`config.mk`:
```
export PLATFORM = ihp-sg13g2
export DESIGN_NAME = adxl362_spi_responder
export DESIGN_NICKNAME = d
export VERILOG_FILES = /design/src/rtl/adxl362_spi_responder_pkg.sv /design/src/rtl/adxl362_spi_responder_spi_in_sync.sv /design/src/rtl/adxl362_spi_responder.sv
export SDC_FILE = /design/constraint.sdc
export NUM_CORES = 1
export LEC_CHECK = 0
export ABC_AREA = 1
export BUFFER_PORTS_ARGS = -buffer_cell sg13g2_buf_4
export CORE_AREA = 18 18 208 211
export CTS_CLUSTER_DIAMETER = 120
export CTS_CLUSTER_SIZE = 8
export DETAILED_ROUTE_END_ITERATION = 16
export DIE_AREA = 0 0 226 229
export PLACE_DENSITY = 0.86
export RECOVER_POWER = 25
export SLEW_MARGIN = 10
export SYNTH_ARGS = -nofsm -noshare
export SYNTH_HDL_FRONTEND = slang
export SYNTH_SLANG_ARGS = --single-unit
```
`constraint.sdc`:
```
create_clock -name clk -period 5.3 [get_ports clk]
set_input_delay 0.53 -clock clk [delete_from_list [all_inputs] [get_ports clk]]
set_output_delay 0.53 -clock clk [all_outputs]
set_load 0.02 [all_outputs]
```
`src/rtl/adxl362_spi_responder_pkg.sv`:
```
// Shared constants, state encoding and payload types for the ADXL362 SPI responder.
// Also holds the command/address constants used by spi_master.
package adxl362_spi_responder_pkg;

  localparam int unsigned BYTE_W    = 8;
  localparam int unsigned ADDR_W    = 6;
  localparam int unsigned SAMPLE_W  = 16;
  localparam int unsigned BIT_CNT_W = 3;
  localparam int unsigned SCRATCH_N = 13;
  localparam int unsigned SCR_IDX_W = 4;

  localparam logic [BYTE_W-1:0] CMD_READ  = 8'h0B;
  localparam logic [BYTE_W-1:0] CMD_WRITE = 8'h0A;

  localparam logic [ADDR_W-1:0] ADDR_DEVID      = 6'h00;
  localparam logic [ADDR_W-1:0] ADDR_DEVID_MST  = 6'h01;
  localparam logic [ADDR_W-1:0] ADDR_PARTID     = 6'h02;
  localparam logic [ADDR_W-1:0] ADDR_REVID      = 6'h03;
  localparam logic [ADDR_W-1:0] ADDR_XDATA      = 6'h08;
  localparam logic [ADDR_W-1:0] ADDR_YDATA      = 6'h09;
  localparam logic [ADDR_W-1:0] ADDR_ZDATA      = 6'h0A;
  localparam logic [ADDR_W-1:0] ADDR_XDATA_L    = 6'h0E;
  localparam logic [ADDR_W-1:0] ADDR_XDATA_H    = 6'h0F;
  localparam logic [ADDR_W-1:0] ADDR_YDATA_L    = 6'h10;
  localparam logic [ADDR_W-1:0] ADDR_YDATA_H    = 6'h11;
  localparam logic [ADDR_W-1:0] ADDR_ZDATA_L    = 6'h12;
  localparam logic [ADDR_W-1:0] ADDR_ZDATA_H    = 6'h13;
  localparam logic [ADDR_W-1:0] ADDR_SCRATCH_LO = 6'h20;
  localparam logic [ADDR_W-1:0] ADDR_SCRATCH_HI = 6'h2C;
  localparam logic [ADDR_W-1:0] ADDR_POWER_CTL  = 6'h2D;

  localparam logic [BYTE_W-1:0] DEVID_MST_VAL = 8'h1D;
  localparam logic [BYTE_W-1:0] REVID_VAL     = 8'h02;

  typedef enum logic [2:0] {
    ST_IDLE,
    ST_CMD,
    ST_ADDR,
    ST_RD,
    ST_WR,
    ST_DROP
  } state_e;

  typedef struct packed {
    logic [SAMPLE_W-1:0] z;
    logic [SAMPLE_W-1:0] y;
    logic [SAMPLE_W-1:0] x;
  } snapshot_t;

  function automatic logic is_scratch(input logic [ADDR_W-1:0] a);
    return (a >= ADDR_SCRATCH_LO) && (a <= ADDR_SCRATCH_HI);
  endfunction

endpackage

```
`src/rtl/adxl362_spi_responder_spi_in_sync.sv`:
```
// N-stage synchronizers for sclk, cs_n and mosi with edge pulses on sclk and cs_n.
// cs_n resets to 0 so a chip select already low at reset release never reads as a fresh fall.
module adxl362_spi_responder_spi_in_sync #(
  parameter int unsigned SYNC_STAGES = 2
) (
  input  logic clk,
  input  logic rst,
  input  logic sclk,
  input  logic cs_n,
  input  logic mosi,
  output logic cs_n_s,
  output logic mosi_s,
  output logic sclk_rise_c,
  output logic sclk_fall_c,
  output logic cs_fall_c,
  output logic cs_rise_c
);

  localparam int unsigned TOP = SYNC_STAGES - 1;

  logic [SYNC_STAGES-1:0] sclk_sync_q, sclk_sync_d;
  logic [SYNC_STAGES-1:0] cs_sync_q, cs_sync_d;
  logic [SYNC_STAGES-1:0] mosi_sync_q, mosi_sync_d;
  logic                   sclk_prev_q, sclk_prev_d;
  logic                   cs_prev_q, cs_prev_d;

  always_comb begin
    sclk_sync_d = {sclk_sync_q[SYNC_STAGES-2:0], sclk};
    cs_sync_d   = {cs_sync_q[SYNC_STAGES-2:0], cs_n};
    mosi_sync_d = {mosi_sync_q[SYNC_STAGES-2:0], mosi};
    sclk_prev_d = sclk_sync_q[TOP];
    cs_prev_d   = cs_sync_q[TOP];
  end

  always_ff @(posedge clk or posedge rst) begin
    if (rst) begin
      sclk_sync_q <= '0;
      cs_sync_q   <= '0;
      mosi_sync_q <= '0;
      sclk_prev_q <= 1'b0;
      cs_prev_q   <= 1'b0;
    end else begin
      sclk_sync_q <= sclk_sync_d;
      cs_sync_q   <= cs_sync_d;
      mosi_sync_q <= mosi_sync_d;
      sclk_prev_q <= sclk_prev_d;
      cs_prev_q   <= cs_prev_d;
    end
  end

  assign cs_n_s      = cs_sync_q[TOP];
  assign mosi_s      = mosi_sync_q[TOP];
  assign sclk_rise_c =  sclk_sync_q[TOP] & ~sclk_prev_q;
  assign sclk_fall_c = ~sclk_sync_q[TOP] &  sclk_prev_q;
  assign cs_fall_c   = ~cs_sync_q[TOP]   &  cs_prev_q;
  assign cs_rise_c   =  cs_sync_q[TOP]   & ~cs_prev_q;

endmodule

```
`src/rtl/adxl362_spi_responder.sv`:
```
// ADXL362 SPI target model: decodes read/write commands and serves a small register map.
// Everything runs on clk; sclk is only sampled through the synchronizer.
module adxl362_spi_responder
  import adxl362_spi_responder_pkg::*;
#(
  parameter int unsigned SYNC_STAGES = 2,
  parameter logic [7:0]  DEVID_AD    = 8'hAD,
  parameter logic [7:0]  PARTID      = 8'hF2
) (
  input  logic                clk,
  input  logic                rst,
  input  logic                sclk,
  input  logic                cs_n,
  input  logic                mosi,
  output logic                miso,
  input  logic [SAMPLE_W-1:0] x_sample,
  input  logic [SAMPLE_W-1:0] y_sample,
  input  logic [SAMPLE_W-1:0] z_sample,
  output logic [BYTE_W-1:0]   power_ctl,
  output logic                measure_en,
  output logic                wr_strobe,
  output logic [ADDR_W-1:0]   wr_addr,
  output logic [BYTE_W-1:0]   wr_data
);

  logic cs_n_s, mosi_s, sclk_rise_c, sclk_fall_c, cs_fall_c, cs_rise_c;

  adxl362_spi_responder_spi_in_sync #(
    .SYNC_STAGES(SYNC_STAGES)
  ) u_sync (
    .clk        (clk),
    .rst        (rst),
    .sclk       (sclk),
    .cs_n       (cs_n),
    .mosi       (mosi),
    .cs_n_s     (cs_n_s),
    .mosi_s     (mosi_s),
    .sclk_rise_c(sclk_rise_c),
    .sclk_fall_c(sclk_fall_c),
    .cs_fall_c  (cs_fall_c),
    .cs_rise_c  (cs_rise_c)
  );

  state_e                          state_q, state_d;
  logic                            dir_rd_q, dir_rd_d;
  logic [BIT_CNT_W-1:0]            bit_cnt_q, bit_cnt_d;
  logic [BYTE_W-2:0]               shift_q, shift_d;
  logic [ADDR_W-1:0]               addr_q, addr_d;
  logic [BYTE_W-1:0]               tx_shift_q, tx_shift_d;
  logic                            miso_q, miso_d;
  snapshot_t                       snap_q, snap_d;
  logic [SCRATCH_N-1:0][BYTE_W-1:0] scratch_q, scratch_d;
  logic [BYTE_W-1:0]               power_ctl_q, power_ctl_d;
  logic                            measure_en_q, measure_en_d;
  logic                            wr_strobe_q, wr_strobe_d;
  logic [ADDR_W-1:0]               wr_addr_q, wr_addr_d;
  logic [BYTE_W-1:0]               wr_data_q, wr_data_d;

  logic                 byte_done_c;
  logic [BYTE_W-1:0]    rx_byte_c;
  logic [ADDR_W-1:0]    rd_addr_c;
  logic [BYTE_W-1:0]    rd_data_c;
  logic [SCR_IDX_W-1:0] rd_idx_c;
  logic [SCR_IDX_W-1:0] wr_idx_c;

  // cs_n high masks byte_done, so a coincident cs_n rise always wins over a write
  assign byte_done_c = sclk_rise_c && !cs_n_s && (bit_cnt_q == BIT_CNT_W'(7));
  assign rx_byte_c   = {shift_q, mosi_s};
  assign rd_addr_c   = (state_q == ST_ADDR) ? rx_byte_c[ADDR_W-1:0] : ADDR_W'(addr_q + ADDR_W'(1));
  assign rd_idx_c    = SCR_IDX_W'(rd_addr_c - ADDR_SCRATCH_LO);
  assign wr_idx_c    = SCR_IDX_W'(addr_q - ADDR_SCRATCH_LO);

  // Register map read mux; one port serves both the first and the next burst byte
  always_comb begin
    rd_data_c = '0;
    case (rd_addr_c)
      ADDR_DEVID:     rd_data_c = DEVID_AD;
      ADDR_DEVID_MST: rd_data_c = DEVID_MST_VAL;
      ADDR_PARTID:    rd_data_c = PARTID;
      ADDR_REVID:     rd_data_c = REVID_VAL;
      ADDR_XDATA:     rd_data_c = snap_q.x[11:4];
      ADDR_YDATA:     rd_data_c = snap_q.y[11:4];
      ADDR_ZDATA:     rd_data_c = snap_q.z[11:4];
      ADDR_XDATA_L:   rd_data_c = snap_q.x[7:0];
      ADDR_XDATA_H:   rd_data_c = snap_q.x[15:8];
      ADDR_YDATA_L:   rd_data_c = snap_q.y[7:0];
      ADDR_YDATA_H:   rd_data_c = snap_q.y[15:8];
      ADDR_ZDATA_L:   rd_data_c = snap_q.z[7:0];
      ADDR_ZDATA_H:   rd_data_c = snap_q.z[15:8];
      ADDR_POWER_CTL: rd_data_c = power_ctl_q;
      default: begin
        if (is_scratch(rd_addr_c)) rd_data_c = scratch_q[rd_idx_c];
      end
    endcase
  end

  always_comb begin
    state_d     = state_q;
    dir_rd_d    = dir_rd_q;
    bit_cnt_d   = bit_cnt_q;
    shift_d     = shift_q;
    addr_d      = addr_q;
    tx_shift_d  = tx_shift_q;
    miso_d      = miso_q;
    snap_d      = snap_q;
    scratch_d   = scratch_q;
    power_ctl_d = power_ctl_q;
    wr_strobe_d = 1'b0;
    wr_addr_d   = wr_addr_q;
    wr_data_d   = wr_data_q;

    if (cs_n_s) begin
      bit_cnt_d = '0;
    end else if (sclk_rise_c) begin
      bit_cnt_d = BIT_CNT_W'(bit_cnt_q + BIT_CNT_W'(1));
      shift_d   = {shift_q[BYTE_W-3:0], mosi_s};
    end

    case (state_q)
      ST_IDLE: begin
        miso_d = 1'b0;
        if (cs_fall_c) begin
          state_d = ST_CMD;
          snap_d.x = x_sample;
          snap_d.y = y_sample;
          snap_d.z = z_sample;
        end
      end
      ST_CMD: begin
        miso_d = 1'b0;
        if (byte_done_c) begin
          if (rx_byte_c == CMD_READ) begin
            state_d  = ST_ADDR;
            dir_rd_d = 1'b1;
          end else if (rx_byte_c == CMD_WRITE) begin
            state_d  = ST_ADDR;
            dir_rd_d = 1'b0;
          end else begin
            state_d = ST_DROP;
          end
        end
      end
      ST_ADDR: begin
        miso_d = 1'b0;
        if (byte_done_c) begin
          addr_d = rx_byte_c[ADDR_W-1:0];
          if (dir_rd_q) begin
            state_d    = ST_RD;
            tx_shift_d = rd_data_c;
          end else begin
            state_d = ST_WR;
          end
        end
      end
      ST_RD: begin
        if (sclk_fall_c) begin
          miso_d     = tx_shift_q[BYTE_W-1];
          tx_shift_d = {tx_shift_q[BYTE_W-2:0], 1'b0};
        end
        if (byte_done_c) begin
          addr_d     = ADDR_W'(addr_q + ADDR_W'(1));
          tx_shift_d = rd_data_c;
        end
      end
      ST_WR: begin
        miso_d = 1'b0;
        // Strobe fires for read-only addresses too; only the storage update is skipped
        if (byte_done_c) begin
          wr_strobe_d = 1'b1;
          wr_addr_d   = addr_q;
          wr_data_d   = rx_byte_c;
          if (is_scratch(addr_q)) scratch_d[wr_idx_c] = rx_byte_c;
          else if (addr_q == ADDR_POWER_CTL) power_ctl_d = rx_byte_c;
          addr_d = ADDR_W'(addr_q + ADDR_W'(1));
        end
      end
      ST_DROP: begin
        miso_d = 1'b0;
      end
      default: begin
        state_d = ST_IDLE;
        miso_d  = 1'b0;
      end
    endcase

    if (cs_rise_c) begin
      state_d = ST_IDLE;
      miso_d  = 1'b0;
    end

    measure_en_d = (power_ctl_d[1:0] == 2'b10);
  end

  always_ff @(posedge clk or posedge rst) begin
    if (rst) begin
      state_q      <= ST_IDLE;
      dir_rd_q     <= 1'b0;
      bit_cnt_q    <= '0;
      shift_q      <= '0;
      addr_q       <= '0;
      tx_shift_q   <= '0;
      miso_q       <= 1'b0;
      snap_q       <= '0;
      scratch_q    <= '0;
      power_ctl_q  <= '0;
      measure_en_q <= 1'b0;
      wr_strobe_q  <= 1'b0;
      wr_addr_q    <= '0;
      wr_data_q    <= '0;
    end else begin
      state_q      <= state_d;
      dir_rd_q     <= dir_rd_d;
      bit_cnt_q    <= bit_cnt_d;
      shift_q      <= shift_d;
      addr_q       <= addr_d;
      tx_shift_q   <= tx_shift_d;
      miso_q       <= miso_d;
      snap_q       <= snap_d;
      scratch_q    <= scratch_d;
      power_ctl_q  <= power_ctl_d;
      measure_en_q <= measure_en_d;
      wr_strobe_q  <= wr_strobe_d;
      wr_addr_q    <= wr_addr_d;
      wr_data_q    <= wr_data_d;
    end
  end

  assign miso       = miso_q;
  assign power_ctl  = power_ctl_q;
  assign measure_en = measure_en_q;
  assign wr_strobe  = wr_strobe_q;
  assign wr_addr    = wr_addr_q;
  assign wr_data    = wr_data_q;

endmodule

```
==> run metrics, run 1 <==
outcome finished clean; most frequent cells in the layout nand2_1 (301), dfrbpq_1 (213), o21ai_1 (186); Cell Pwr Density between 150 and 200 nW/µm²; leakage power around 1000 nW; Longest Clk Path Bufs 3; Core Rows 50; via count 9406; critical path's largest stage delay roughly 0.26 ns; die extent in x about 230 µm; RR Startpoint state_q[2]$_DFFE_PP0P_; Fin. Hold Viols 0; Overflow after GRT 0; root buffer cell buf_8; slowest cell on the critical path dfrbpq_1; sequential share of the synthesized area between 50% and 60%; vias in the first global route 9126; Setup Crit Path Kind reg2reg; Post-Syn Nets approximately 1300; min Tclk post-route 2.34 ns; Max VDD drop between 3 and 4 mV; Max Cap Viol 0; CTS tree done; DR WL Metal3 ~17 mm; Initial DRC Count 727; CP startpoint state_q[2]$_DFFE_PP0P_; final wirelength 40.3 mm; final worst-path cycle share 44.1%; Clock Sinks 213; final setup vio count 0; Core Area ~36000 µm²; Post-Syn Area 19400 µm²; Fill cells roughly 1800; Yosys reg bits approximately 210; Critical Path AT 2.52 ns; max-fanout violation count 0; Max Fclk ~430 MHz; Post-Syn Area per Cell 15.3 µm²; synth warn 1; Die Area ~52000 µm²; Detailed Routing Iterations Pass 1 4; DRC 0; Die H around 230 µm; largest net degree at the start of global routing 9; min-delay src u_sync.cs_sync_q[0]$_DFF_PP0_; CTS clk-pin slew, worst paths around 0.030 ns; first-pass GRT wire length 63.0 mm; I/O pin count 78; Via density between 6 and 7; initial antenna violation count 0; Metal4 Routed Length 2.56 mm; TNS Setup 0 ns; Tapcells 0; RSZ-0062 raised after global routing false; area grow syn2layout 12.6%; Clock Skews between 0.009 and 0.01 ns; hold_buf cts 0; Final Max Slew Viols 0; crit-path cells inv_4, nand3_1, buf_1, nand2_2, nand2_2, buf_1, nand2_2, inv_1, buf_1, nand2_1, inv_1, nand2_2, nor2_1, nor2_1, nand2_1, nor2_1, nand3_1, nand2_1, nand2_1; post-cts resize count 0; CP Capture Type flip-flop; HP Class reg2reg; RD Place Congestion around 0.51; most common cell after layout, fill and taps aside nand2_1; H-tree depth 2; Top delay family on crit path simple AND/OR/NAND/NOR gates; total CTS buffers 32; hpwl dp approximately 31 mm; antenna cell count 0; share of layout cells above drive strength 1 about a tenth; worst slack on hold paths between 0.15 and 0.2 ns; crit start category flip-flop; nets@finish roughly 1500; post-synth cell types 30; Metal2 WL around 21 mm; max_slew headroom between 80 and 90%; DR WL/cell 28.2 µm; number of routed nets with antenna violations 0; GRT Util Overall 10.3%; Worst-Margin Slew 0.445 ns; port bufs slightly below 80; Worst EP required 5.48 ns; Initial Utilization between 50 and 60%; Worst-Skew Late Latency 0.30 ns; worst path bufs/invs 6; critical path fanouts, max 8; Post-CTS Setup Repair Bufs 0; Gate Count Post-Synth 1268
==> layout make-up <==
type	count	area, µm²	area share [%]
repair buffers	195	1840	8.39
inverters	115	653	2.98
clock buffers	34	1410	6.45
multi-input cells	875	7560	34.5
flip-flops and latches	213	10400	47.7
==> state kept, by name, summed over array words and instances, names as in the netlist, 2 cells and up <==
name                count
wr_data                 8
u_sync.mosi_sync_q      2
shift_q                 7
state_q                 3
power_ctl               8
scratch_q             104
bit_cnt_q               3
u_sync.cs_sync_q        2
addr_q                  6
tx_shift_q              8
snap_q                 48
wr_addr                 6
u_sync.sclk_sync_q      2
==> cells by family after synthesis <==
logic type / after synthesis / synth area share, %
AND/OR/NAND/NOR: 605 / 24.8
XOR/XNOR: 3 / 0.224
AO/OA/AOI/OAI: 237 / 11.1
multiplexers: 30 / 2.80
flip-flops: 213 / 53.7
buffers and inverters: 180 / 7.35
==> final timing paths <==
check                           cells after the start  slack (ns)                             to
max in group asynchronous                           7        3.39      scratch_q[24]$_DFFE_PP0P_
worst min-delay path                                0        0.19  u_sync.cs_sync_q[1]$_DFF_PP0_
worst max register to register                     19        2.96      tx_shift_q[6]$_DFFE_PP0P_
min in group asynchronous                           2        0.75      scratch_q[12]$_DFFE_PP0P_
worst min register to register                      0        0.19  u_sync.cs_sync_q[1]$_DFF_PP0_
worst max-delay path                               19        2.96      tx_shift_q[6]$_DFFE_PP0P_
==> power by group <==
group          switching (W)  internal (W)
Sequential         0.0000951       0.00246
Combinational       0.000201      0.000148
Clock               0.000451      0.000846
==> routing by layer <==
layer | vias up | GRT usage [%] | part of all wire (%)
Metal1 | 4576 | - | -
Metal2 | 4448 | 27.4 | 52
Metal3 | 378 | 14.9 | 42
Metal4 | 4 | 0.266 | 6.3
Metal5 | - | 0 | 0.050
==> cells in the mapped netlist <==
cell type	n	area, µm²
nor3_1	19	172
a21oi_2	1	14.5
buf_1	25	181
dfrbpq_1	213	10400
nand2b_1	6	54.4
inv_1	105	572
nor2_1	134	973
nand2b_2	1	14.5
buf_2	13	118
mux2_1	30	544
nand2_1	300	2180
nand4_1	1	10.9
nand3_1	67	608
nor3_2	2	32.7
a22oi_1	2	21.7
a21oi_1	48	435
o21ai_1	186	1690
nor4_1	1	10.9
nand2_2	37	403
xnor2_1	2	29.0
nor2b_2	2	25.4
buf_8	9	212
and2_1	2	18.1
xor2_1	1	14.5
buf_4	18	261
nor2_2	15	163
nor2b_1	17	154
inv_2	7	50.8
inv_4	3	32.7
nand3b_1	1	12.7
==> metrics by stage <==
| stage | area, µm² | setup WS (ns) | util [%] | total power (W) | std cells |
|---|---|---|---|---|---|
| 2_1_floorplan | 19400 | 0.955 | - | 0.00279 | 1268 |
| 3_3_place_gp | 20600 | 3.08 | 57.6 | 0.00289 | 1398 |
| 3_5_place_dp | 20600 | 3.02 | 57.6 | 0.00291 | 1398 |
| 4_1_cts | 22100 | 3.00 | 61.5 | 0.00420 | 1432 |
| 5_1_grt | 21900 | 2.79 | 61.1 | 0.00430 | 1432 |
| 6_report | 21900 | 2.96 | 61.1 | 0.00420 | 1432 |
Note: power is estimated with default switching activity, not from simulation.
==> inputs of run 2 (changes only) <==
--- a/config.mk
+++ b/config.mk
@@ -7,12 +7,12 @@
 export LEC_CHECK = 0
 export ABC_AREA = 1
 export BUFFER_PORTS_ARGS = -buffer_cell sg13g2_buf_4
-export CORE_AREA = 18 18 208 211
+export CORE_AREA = 18 18 209 212
 export CTS_CLUSTER_DIAMETER = 120
 export CTS_CLUSTER_SIZE = 8
 export DETAILED_ROUTE_END_ITERATION = 16
-export DIE_AREA = 0 0 226 229
-export PLACE_DENSITY = 0.86
+export DIE_AREA = 0 0 227 230
+export PLACE_DENSITY = 0.88
 export RECOVER_POWER = 25
 export SLEW_MARGIN = 10
 export SYNTH_ARGS = -nofsm -noshare
==> constraint.sdc (replaced) <==
create_clock -name clk -period 2.13 [get_ports clk]
set_input_delay 0.213 -clock clk [delete_from_list [all_inputs] [get_ports clk]]
set_output_delay 0.213 -clock clk [all_outputs]
set_load 0.02 [all_outputs]
==> run 2 against run 1 <==
  * Final cell count grew 1.5%
  * Highest routed layer is now Metal4
  * Global-route usage rose by 0.25 points
  * Critical path type unchanged
  * Largest cell class unchanged
  * First-iteration DRC count up 24%
  * Utilization decreased by 0.46 points
  * Clock-buffer cell count unchanged
  * Worst setup slack got worse by 2.8 ns
  * Die area grew 0.88%
==> run metrics, run 2 (same netlist as run 1, synthesis figures left out) <==
outcome finished clean; DP Area 20800 µm² (+0.78%); Worst EP required 2.32 ns (-3.16 ns); P_int 0.00859 W (+150%); crit-path cells inv_4, nand3_1, buf_1, nand2_1, nand2_2, nor2_2, buf_1, nand2_1, o21ai_1, nor2_1, nor2_1, nor2b_1, nand2_1, nand2_1, nand3_1, nand2_1, nand2_1; Largest register FFs 104 (unchanged); Setup Crit Path Kind reg2reg; fin area 22300 µm² (+1.7%); via count 9674 (+2.8%); largest net degree at the start of global routing 9 (unchanged); CP Capture Type flip-flop; Tapcells 0 (unchanged); Cell Pwr Density 470 nW/µm² (+150%); port bufs 77 (unchanged); Worst-Margin Slew 0.376 ns (-0.0685 ns); overall power 0.0105 W (+150%); first-pass GRT wire length 64.4 mm (+2.3%); Reg power frac 60.7% (about the same); Worst-Skew Late Latency 0.31 ns (about the same); CTS tree done; share of layout cells above drive strength 1 12.7% (+2.1 points); DRC 0 (unchanged); DR WL/cell 28.7 µm (+1.9%); cell mode on critical path nand2_1; Switching Share 18.0% (+0.21 points); hpwl dp 32.2 mm (+3.0%); final worst-path cycle share 92.7% (+49 points); Reg2Reg Depth 17 (-2); R2R Setup Slk 0.16 ns (-2.81 ns); Longest Clk Path Bufs 3 (unchanged); pre-CTS WS 0.184 ns (-2.84 ns); Final Max Slew Viols 0 (unchanged); Clock Sinks 213 (unchanged); critical path's largest stage delay 0.24 ns (-0.02 ns); crit path capture tx_shift_q[0]$_DFFE_PP0P_; Via density 6.65 (+1.3%); fin worst setup slack 0.156 ns (-2.81 ns); CTS clk-pin slew, worst paths 0.03 ns (about the same); Max Fclk 507 MHz (+18%); number of routed nets with antenna violations 0 (unchanged); most frequent cells in the layout nand2_1 (300), dfrbpq_1 (213), o21ai_1 (186); Psw 0.00189 W (+150%); worst path bufs/invs 3 (-3); leakage power 1060 nW (+4.7%); Initial Utilization 52.9% (-1.3 points); antenna cell count 0 (unchanged); vias in the first global route 9242 (+1.3%); Detailed Routing Iterations Pass 1 5 (+1); final wirelength 41.7 mm (+3.4%); worst slack on hold paths 0.0931 ns (-0.0979 ns); nets@finish 1507 (+1.5%); combinational power share 8.4% (about the same); critical path fanouts, max 8 (unchanged); max-fanout violation count 0 (unchanged); I/O pin count 78 (unchanged); Die H 230 µm (+0.44%); Initial DRC Count 901 (+24%); TNS Setup 0 ns (unchanged); Top delay family on crit path simple AND/OR/NAND/NOR gates; RR Startpoint state_q[2]$_DFFE_PP0P_; H-tree depth 2 (unchanged); crit start category flip-flop; root buffer cell buf_8; most common cell after layout, fill and taps aside nand2_1; GRT Util Overall 10.5% (+0.25 points); Clock Skews 0.00984 ns (-0.000126 ns); WP depth 17 (-2); Overflow after GRT 0 (unchanged); Top Registers scratch_q x104, snap_q x48; Fill cells 1806 (+1.0%); Core Area 36700 µm² (+2.5%); Critical Path AT 2.16 ns (-0.36 ns); min Tclk post-route 1.97 ns (-0.364 ns); RD Place Congestion 0.512 (+1.3%); Die Area 52200 µm² (+0.88%); max_slew headroom 85.0% (+2.7 points); slowest cell on the critical path dfrbpq_1; Fin. Hold Viols 0 (unchanged); Clock power frac 30.9% (about the same); Core Rows 51 (+2.0%); RSZ-0062 raised after global routing false; initial antenna violation count 0 (unchanged); area grow syn2layout 14.6%; die extent in x 227 µm (+0.44%); Reg with most FFs scratch_q; CP startpoint state_q[2]$_DFFE_PP0P_; HP Class in2reg; total CTS buffers 32 (unchanged); Reg-to-Reg End tx_shift_q[0]$_DFFE_PP0P_; Max VDD drop 8.15 mV (+120%); final setup vio count 0 (unchanged); Max Cap Viol 0 (unchanged)
==> run 2: layout make-up <==
cell class,instances,area [µm²],share of cell area [%]
inverter,115,655,2.94
timing repair buffer,217,2200,9.85
multi-input combinational,875,7580,34.0
clock buffer,34,1410,6.34
sequential,213,10400,46.8
==> run 2: per-stage QoR <==
| stage | util [%] | cells |
|---|---|---|
| 3_3_place_gp | 56.6 | 1415 |
| 6_report | 60.7 | 1454 |
| 5_1_grt | 60.7 | 1454 |
| 4_1_cts | 60.6 | 1452 |
| 3_5_place_dp | 56.6 | 1415 |
| 2_1_floorplan | - | 1268 |
==> run 2: metal layers <==
layer   global-route usage (%)  vias to the layer above  wire length [µm]
Metal1                       -                     4626                 -
Metal2                    28.3                     4550             21400
Metal3                    14.6                      498             16900
Metal4                   0.811                        0              3400
Metal5                       0                        -                 0
==> run 2: worst min path at each step <==
stage	from	endpoint	depth (start not counted)
2_1_floorplan	u_sync.cs_sync_q[0]$_DFF_PP0_	u_sync.cs_sync_q[1]$_DFF_PP0_	0
3_3_place_gp	u_sync.mosi_sync_q[0]$_DFF_PP0_	u_sync.mosi_sync_q[1]$_DFF_PP0_	0
3_5_place_dp	u_sync.mosi_sync_q[0]$_DFF_PP0_	u_sync.mosi_sync_q[1]$_DFF_PP0_	0
4_1_cts	z_sample[13]	snap_q[45]$_DFFE_PP0P_	3
5_1_grt	y_sample[15]	snap_q[31]$_DFFE_PP0P_	2
6_report	z_sample[13]	snap_q[45]$_DFFE_PP0P_	3
==> run 2: tightest hold or removal path, delay by kind of cell <==
family	cells	cell delay, ns
buffers and inverters	1	0.06
AND/OR/NAND/NOR	1	0.06
AO/OA/AOI/OAI	1	0.04
==> run 2: timing repair <==
item / CTS / global route
hold endpoints to repair: 3 / 0
resized for setup: 0 / 3
setup buffers: 0 / 2
hold buffers: 3 / 0
endpoints found under the setup margin: 0 / 5
==> run 2: power groups by stage <==
stage	Sequential, W	Clock (W)	Combinational [W]
floorplan	0.00629	0	0.000601
global placement	0.00638	0	0.000826
detailed placement	0.00640	0	0.000855
CTS	0.00635	0.00324	0.000878
global route	0.00639	0.00338	0.000969
finish	0.00636	0.00324	0.000885
==> inputs of run 3 (changes only) <==
--- a/config.mk
+++ b/config.mk
@@ -7,14 +7,15 @@
 export LEC_CHECK = 0
 export ABC_AREA = 1
 export BUFFER_PORTS_ARGS = -buffer_cell sg13g2_buf_4
-export CORE_AREA = 18 18 209 212
+export CORE_AREA = 18 18 207 210
 export CTS_CLUSTER_DIAMETER = 120
 export CTS_CLUSTER_SIZE = 8
 export DETAILED_ROUTE_END_ITERATION = 16
-export DIE_AREA = 0 0 227 230
-export PLACE_DENSITY = 0.88
+export DIE_AREA = 0 0 225 228
+export PLACE_DENSITY = 0.87
 export RECOVER_POWER = 25
 export SLEW_MARGIN = 10
 export SYNTH_ARGS = -nofsm -noshare
 export SYNTH_HDL_FRONTEND = slang
+export SYNTH_HIERARCHICAL = 1
 export SYNTH_SLANG_ARGS = --single-unit
==> constraint.sdc (replaced) <==
create_clock -name clk -period 2.35 [get_ports clk]
set_input_delay 0.235 -clock clk [delete_from_list [all_inputs] [get_ports clk]]
set_output_delay 0.235 -clock clk [all_outputs]
set_load 0.02 [all_outputs]
==> run 3 against run 2 <==
  * Sequential share of layout area about the same
  * Clock power down 9.3%
  * Sequential cell count stayed put
  * Clock skew rose by 0.0017 ns
  * Clock-buffer cell count did not move
  * Wire length increased by 0.56%
  * Combinational power shrank 4.2%
  * Sequential power down 9.9%
  * Worst setup slack better by 0.065 ns
  * Critical endpoint is now scratch_q[57]$_DFFE_PP0P_
  * Highest routed layer is now Metal5
==> run metrics, run 3 <==
die extent in x 225 µm (-0.88%); Largest register FFs 104 (unchanged); Die H 228 µm (-0.87%); Inst Count DP 1424 (+0.64%); first-pass GRT wire length 64.9 mm (+0.74%); Detailed Routing Iterations Pass 1 5 (unchanged); Reg with most FFs scratch_q; nets@finish 1514 (+0.46%); Gate Count Post-Synth 1279 (+0.87%); Switching Share 18.7% (+0.66 points); sequential share of the synthesized area 53.8% (+0.10 points); Final Max Slew Viols 0 (unchanged); Overflow after GRT 0 (unchanged); P_int 0.00775 W (-9.9%); max-fanout violation count 0 (unchanged); min Tclk post-route 2.13 ns (+0.155 ns); CP Capture Type flip-flop; final setup vio count 0 (unchanged); CTS tree done; Reg power frac 60.2% (-0.5 points); Top Registers scratch_q x104, snap_q x48; post-synth cell types 26 (-13%); antenna cell count 0 (unchanged); most frequent cells in the layout nand2_1 (346), dfrbpq_1 (213), o21ai_1 (151); Clock Skews 0.0116 ns (+0.00175 ns); Initial DRC Count 810 (-10%); Clock power frac 30.9% (about the same); Max VDD drop 11.5 mV (+42%); port bufs 77 (unchanged); crit start category flip-flop; Worst-Margin Slew 0.422 ns (+0.0464 ns); RSZ-0062 raised after global routing false; HP Class in2reg; post-synth top area share 53.8% (+0.10 points); Initial Utilization 54.4% (+1.5 points); outcome finished clean; TNS Setup 0 ns (unchanged); largest net degree at the start of global routing 9 (unchanged); DRC 0 (unchanged); I/O pin count 78 (unchanged); root buffer cell buf_8; GRT Util Overall 10.8% (+0.24 points); synth warn 4 (+3); leakage power 983 nW (-7.4%); Post-synth top cells nand2_1 (346), dfrbpq_1 (213), o21ai_1 (151); Max Cap Viol 0 (unchanged); most common cell after layout, fill and taps aside nand2_1; Clock Sinks 213 (unchanged); Worst EP required 2.51 ns (+0.19 ns); Yosys top cell by area dfrbpq_1; Psw 0.00178 W (-5.8%); ys flop type dfrbpq_1; DR WL/cell 28.7 µm (about the same); Yosys reg bits 213 (unchanged); Longest Clk Path Bufs 3 (unchanged); Post-Syn Area 19400 µm² (-0.19%); via count 9605 (-0.71%); total CTS buffers 32 (unchanged); Area contributors post-synth dfrbpq_1 (54%), nand2_1 (13%), o21ai_1 (7.1%); Core Area 35700 µm² (-2.9%); vias in the first global route 9444 (+2.2%); area grow syn2layout 14.8%; critical path fanouts, max 8 (unchanged); Post-Syn Nets 1332 (+0.83%); count leader, synth nand2_1; CTS clk-pin slew, worst paths 0.03 ns (about the same); hpwl dp 31.9 mm (-0.89%); Tapcells 0 (unchanged); number of routed nets with antenna violations 0 (unchanged); share of layout cells above drive strength 1 11.9% (-0.81 points); Critical Path AT 2.29 ns (+0.13 ns); Fin. Hold Viols 0 (unchanged); combinational power share 8.9% (+0.5 points); Via density 6.57 (-1.2%); Setup Crit Path Kind reg2reg; final worst-path cycle share 90.6% (-2.1 points); max_slew headroom 83.2% (-1.9 points); Die Area 51300 µm² (-1.7%); post-cts resize count 0 (unchanged); Core Rows 50 (-2.0%); final wirelength 41.9 mm (+0.56%); Cell Pwr Density 427 nW/µm² (-9.1%); H-tree depth 2 (unchanged); Max Fclk 470 MHz (-7.3%); Worst-Skew Late Latency 0.31 ns (about the same); overall power 0.00953 W (-9.1%); Post-Layout Cell Count 1461 (+0.48%); Post-Syn Area per Cell 15.2 µm² (-1.0%); RD Place Congestion 0.517 (+1.1%); initial antenna violation count 0 (unchanged)
run 3: critical path: stages (launching register included):
cell and delay (ns):
dfrbpq_1 0.20, inv_1 0.05, nor2_2 0.06, inv_1 0.04, nor2_1 0.23, inv_2 0.08, nor2_2 0.12, nand2_1 0.17
inv_1 0.12, nand2_2 0.10, nor2_1 0.27, nand2_2 0.22, buf_1 0.20, o21ai_1 0.14
run 3: area by class of cell:
type / instances / area (µm²)
inverter: 78 / 437
clock buffer: 34 / 1410
sequential: 213 / 10400
multi-input combinational: 922 / 7860
timing repair buffer: 214 / 2140
fill: 1744 / 13400
run 3: worst paths after layout:
check                                                      from                              end  slack [ns]  depth (start not counted)
worst max-delay path            u_sync/sclk_sync_q[1]$_DFF_PP0_        scratch_q[57]$_DFFE_PP0P_        0.22                         13
worst max register to register  u_sync/sclk_sync_q[1]$_DFF_PP0_        scratch_q[57]$_DFFE_PP0P_        0.22                         13
max in group asynchronous                                   rst           wr_addr[4]$_DFFE_PP0P_        0.99                          6
worst min-delay path                                z_sample[0]           snap_q[32]$_DFFE_PP0P_        0.10                          3
min in group asynchronous                                   rst  u_sync/mosi_sync_q[0]$_DFF_PP0_        0.46                          2
worst min register to register  u_sync/mosi_sync_q[0]$_DFF_PP0_  u_sync/mosi_sync_q[1]$_DFF_PP0_        0.19                          0
run 3: layer usage:
metal | wire [µm] | share of wire, % | vias to the layer above | global-route usage (%)
Metal1 | - | - | 4694 | -
Metal2 | 20100 | 48 | 4457 | 26.4
Metal3 | 19000 | 45 | 436 | 17.2
Metal4 | 2700 | 6.4 | 18 | 0.564
Metal5 | 105 | 0.25 | - | 0
run 3: repair_timing:
action / in CTS / in global routing
endpoints found under the hold margin: 0 / 3
setup buffers: 0 / 0
hold buffers: 0 / 3
run 3: power groups by stage:
stage / Combinational [W] / Clock [W] / Sequential (W)
3_5_place_dp: 0.000817 / 0 / 0.00577
6_report: 0.000848 / 0.00294 / 0.00573
2_1_floorplan: 0.000542 / 0 / 0.00569
5_1_grt: 0.000922 / 0.00306 / 0.00576
3_3_place_gp: 0.000783 / 0 / 0.00576
4_1_cts: 0.000835 / 0.00294 / 0.00574
run 3: cells by family (layout without fill, tap and decap cells):
| kind of cell | after synthesis | after routing | synth area share (%) |
|---|---|---|---|
| simple gates | 670 | 670 | 27.5 |
| compound gates | 227 | 227 | 10.7 |
| flops | 213 | 213 | 53.8 |
| buf+inv | 144 | 326 | 5.71 |
| mux | 23 | 23 | 2.15 |
| xor+xnor | 2 | 2 | 0.150 |
run 3: through the flow:
step	hold slack (ns)	area (µm²)	util (%)	setup WS, ns
after floorplan	0.184	19400	-	0.144
after global placement	0.184	20800	58.4	0.423
after detailed placement	0.184	20800	58.4	0.361
after CTS	0.00941	22200	62.4	0.342
after global routing	0.0793	22300	62.5	0.0557
final	0.104	22300	62.5	0.220
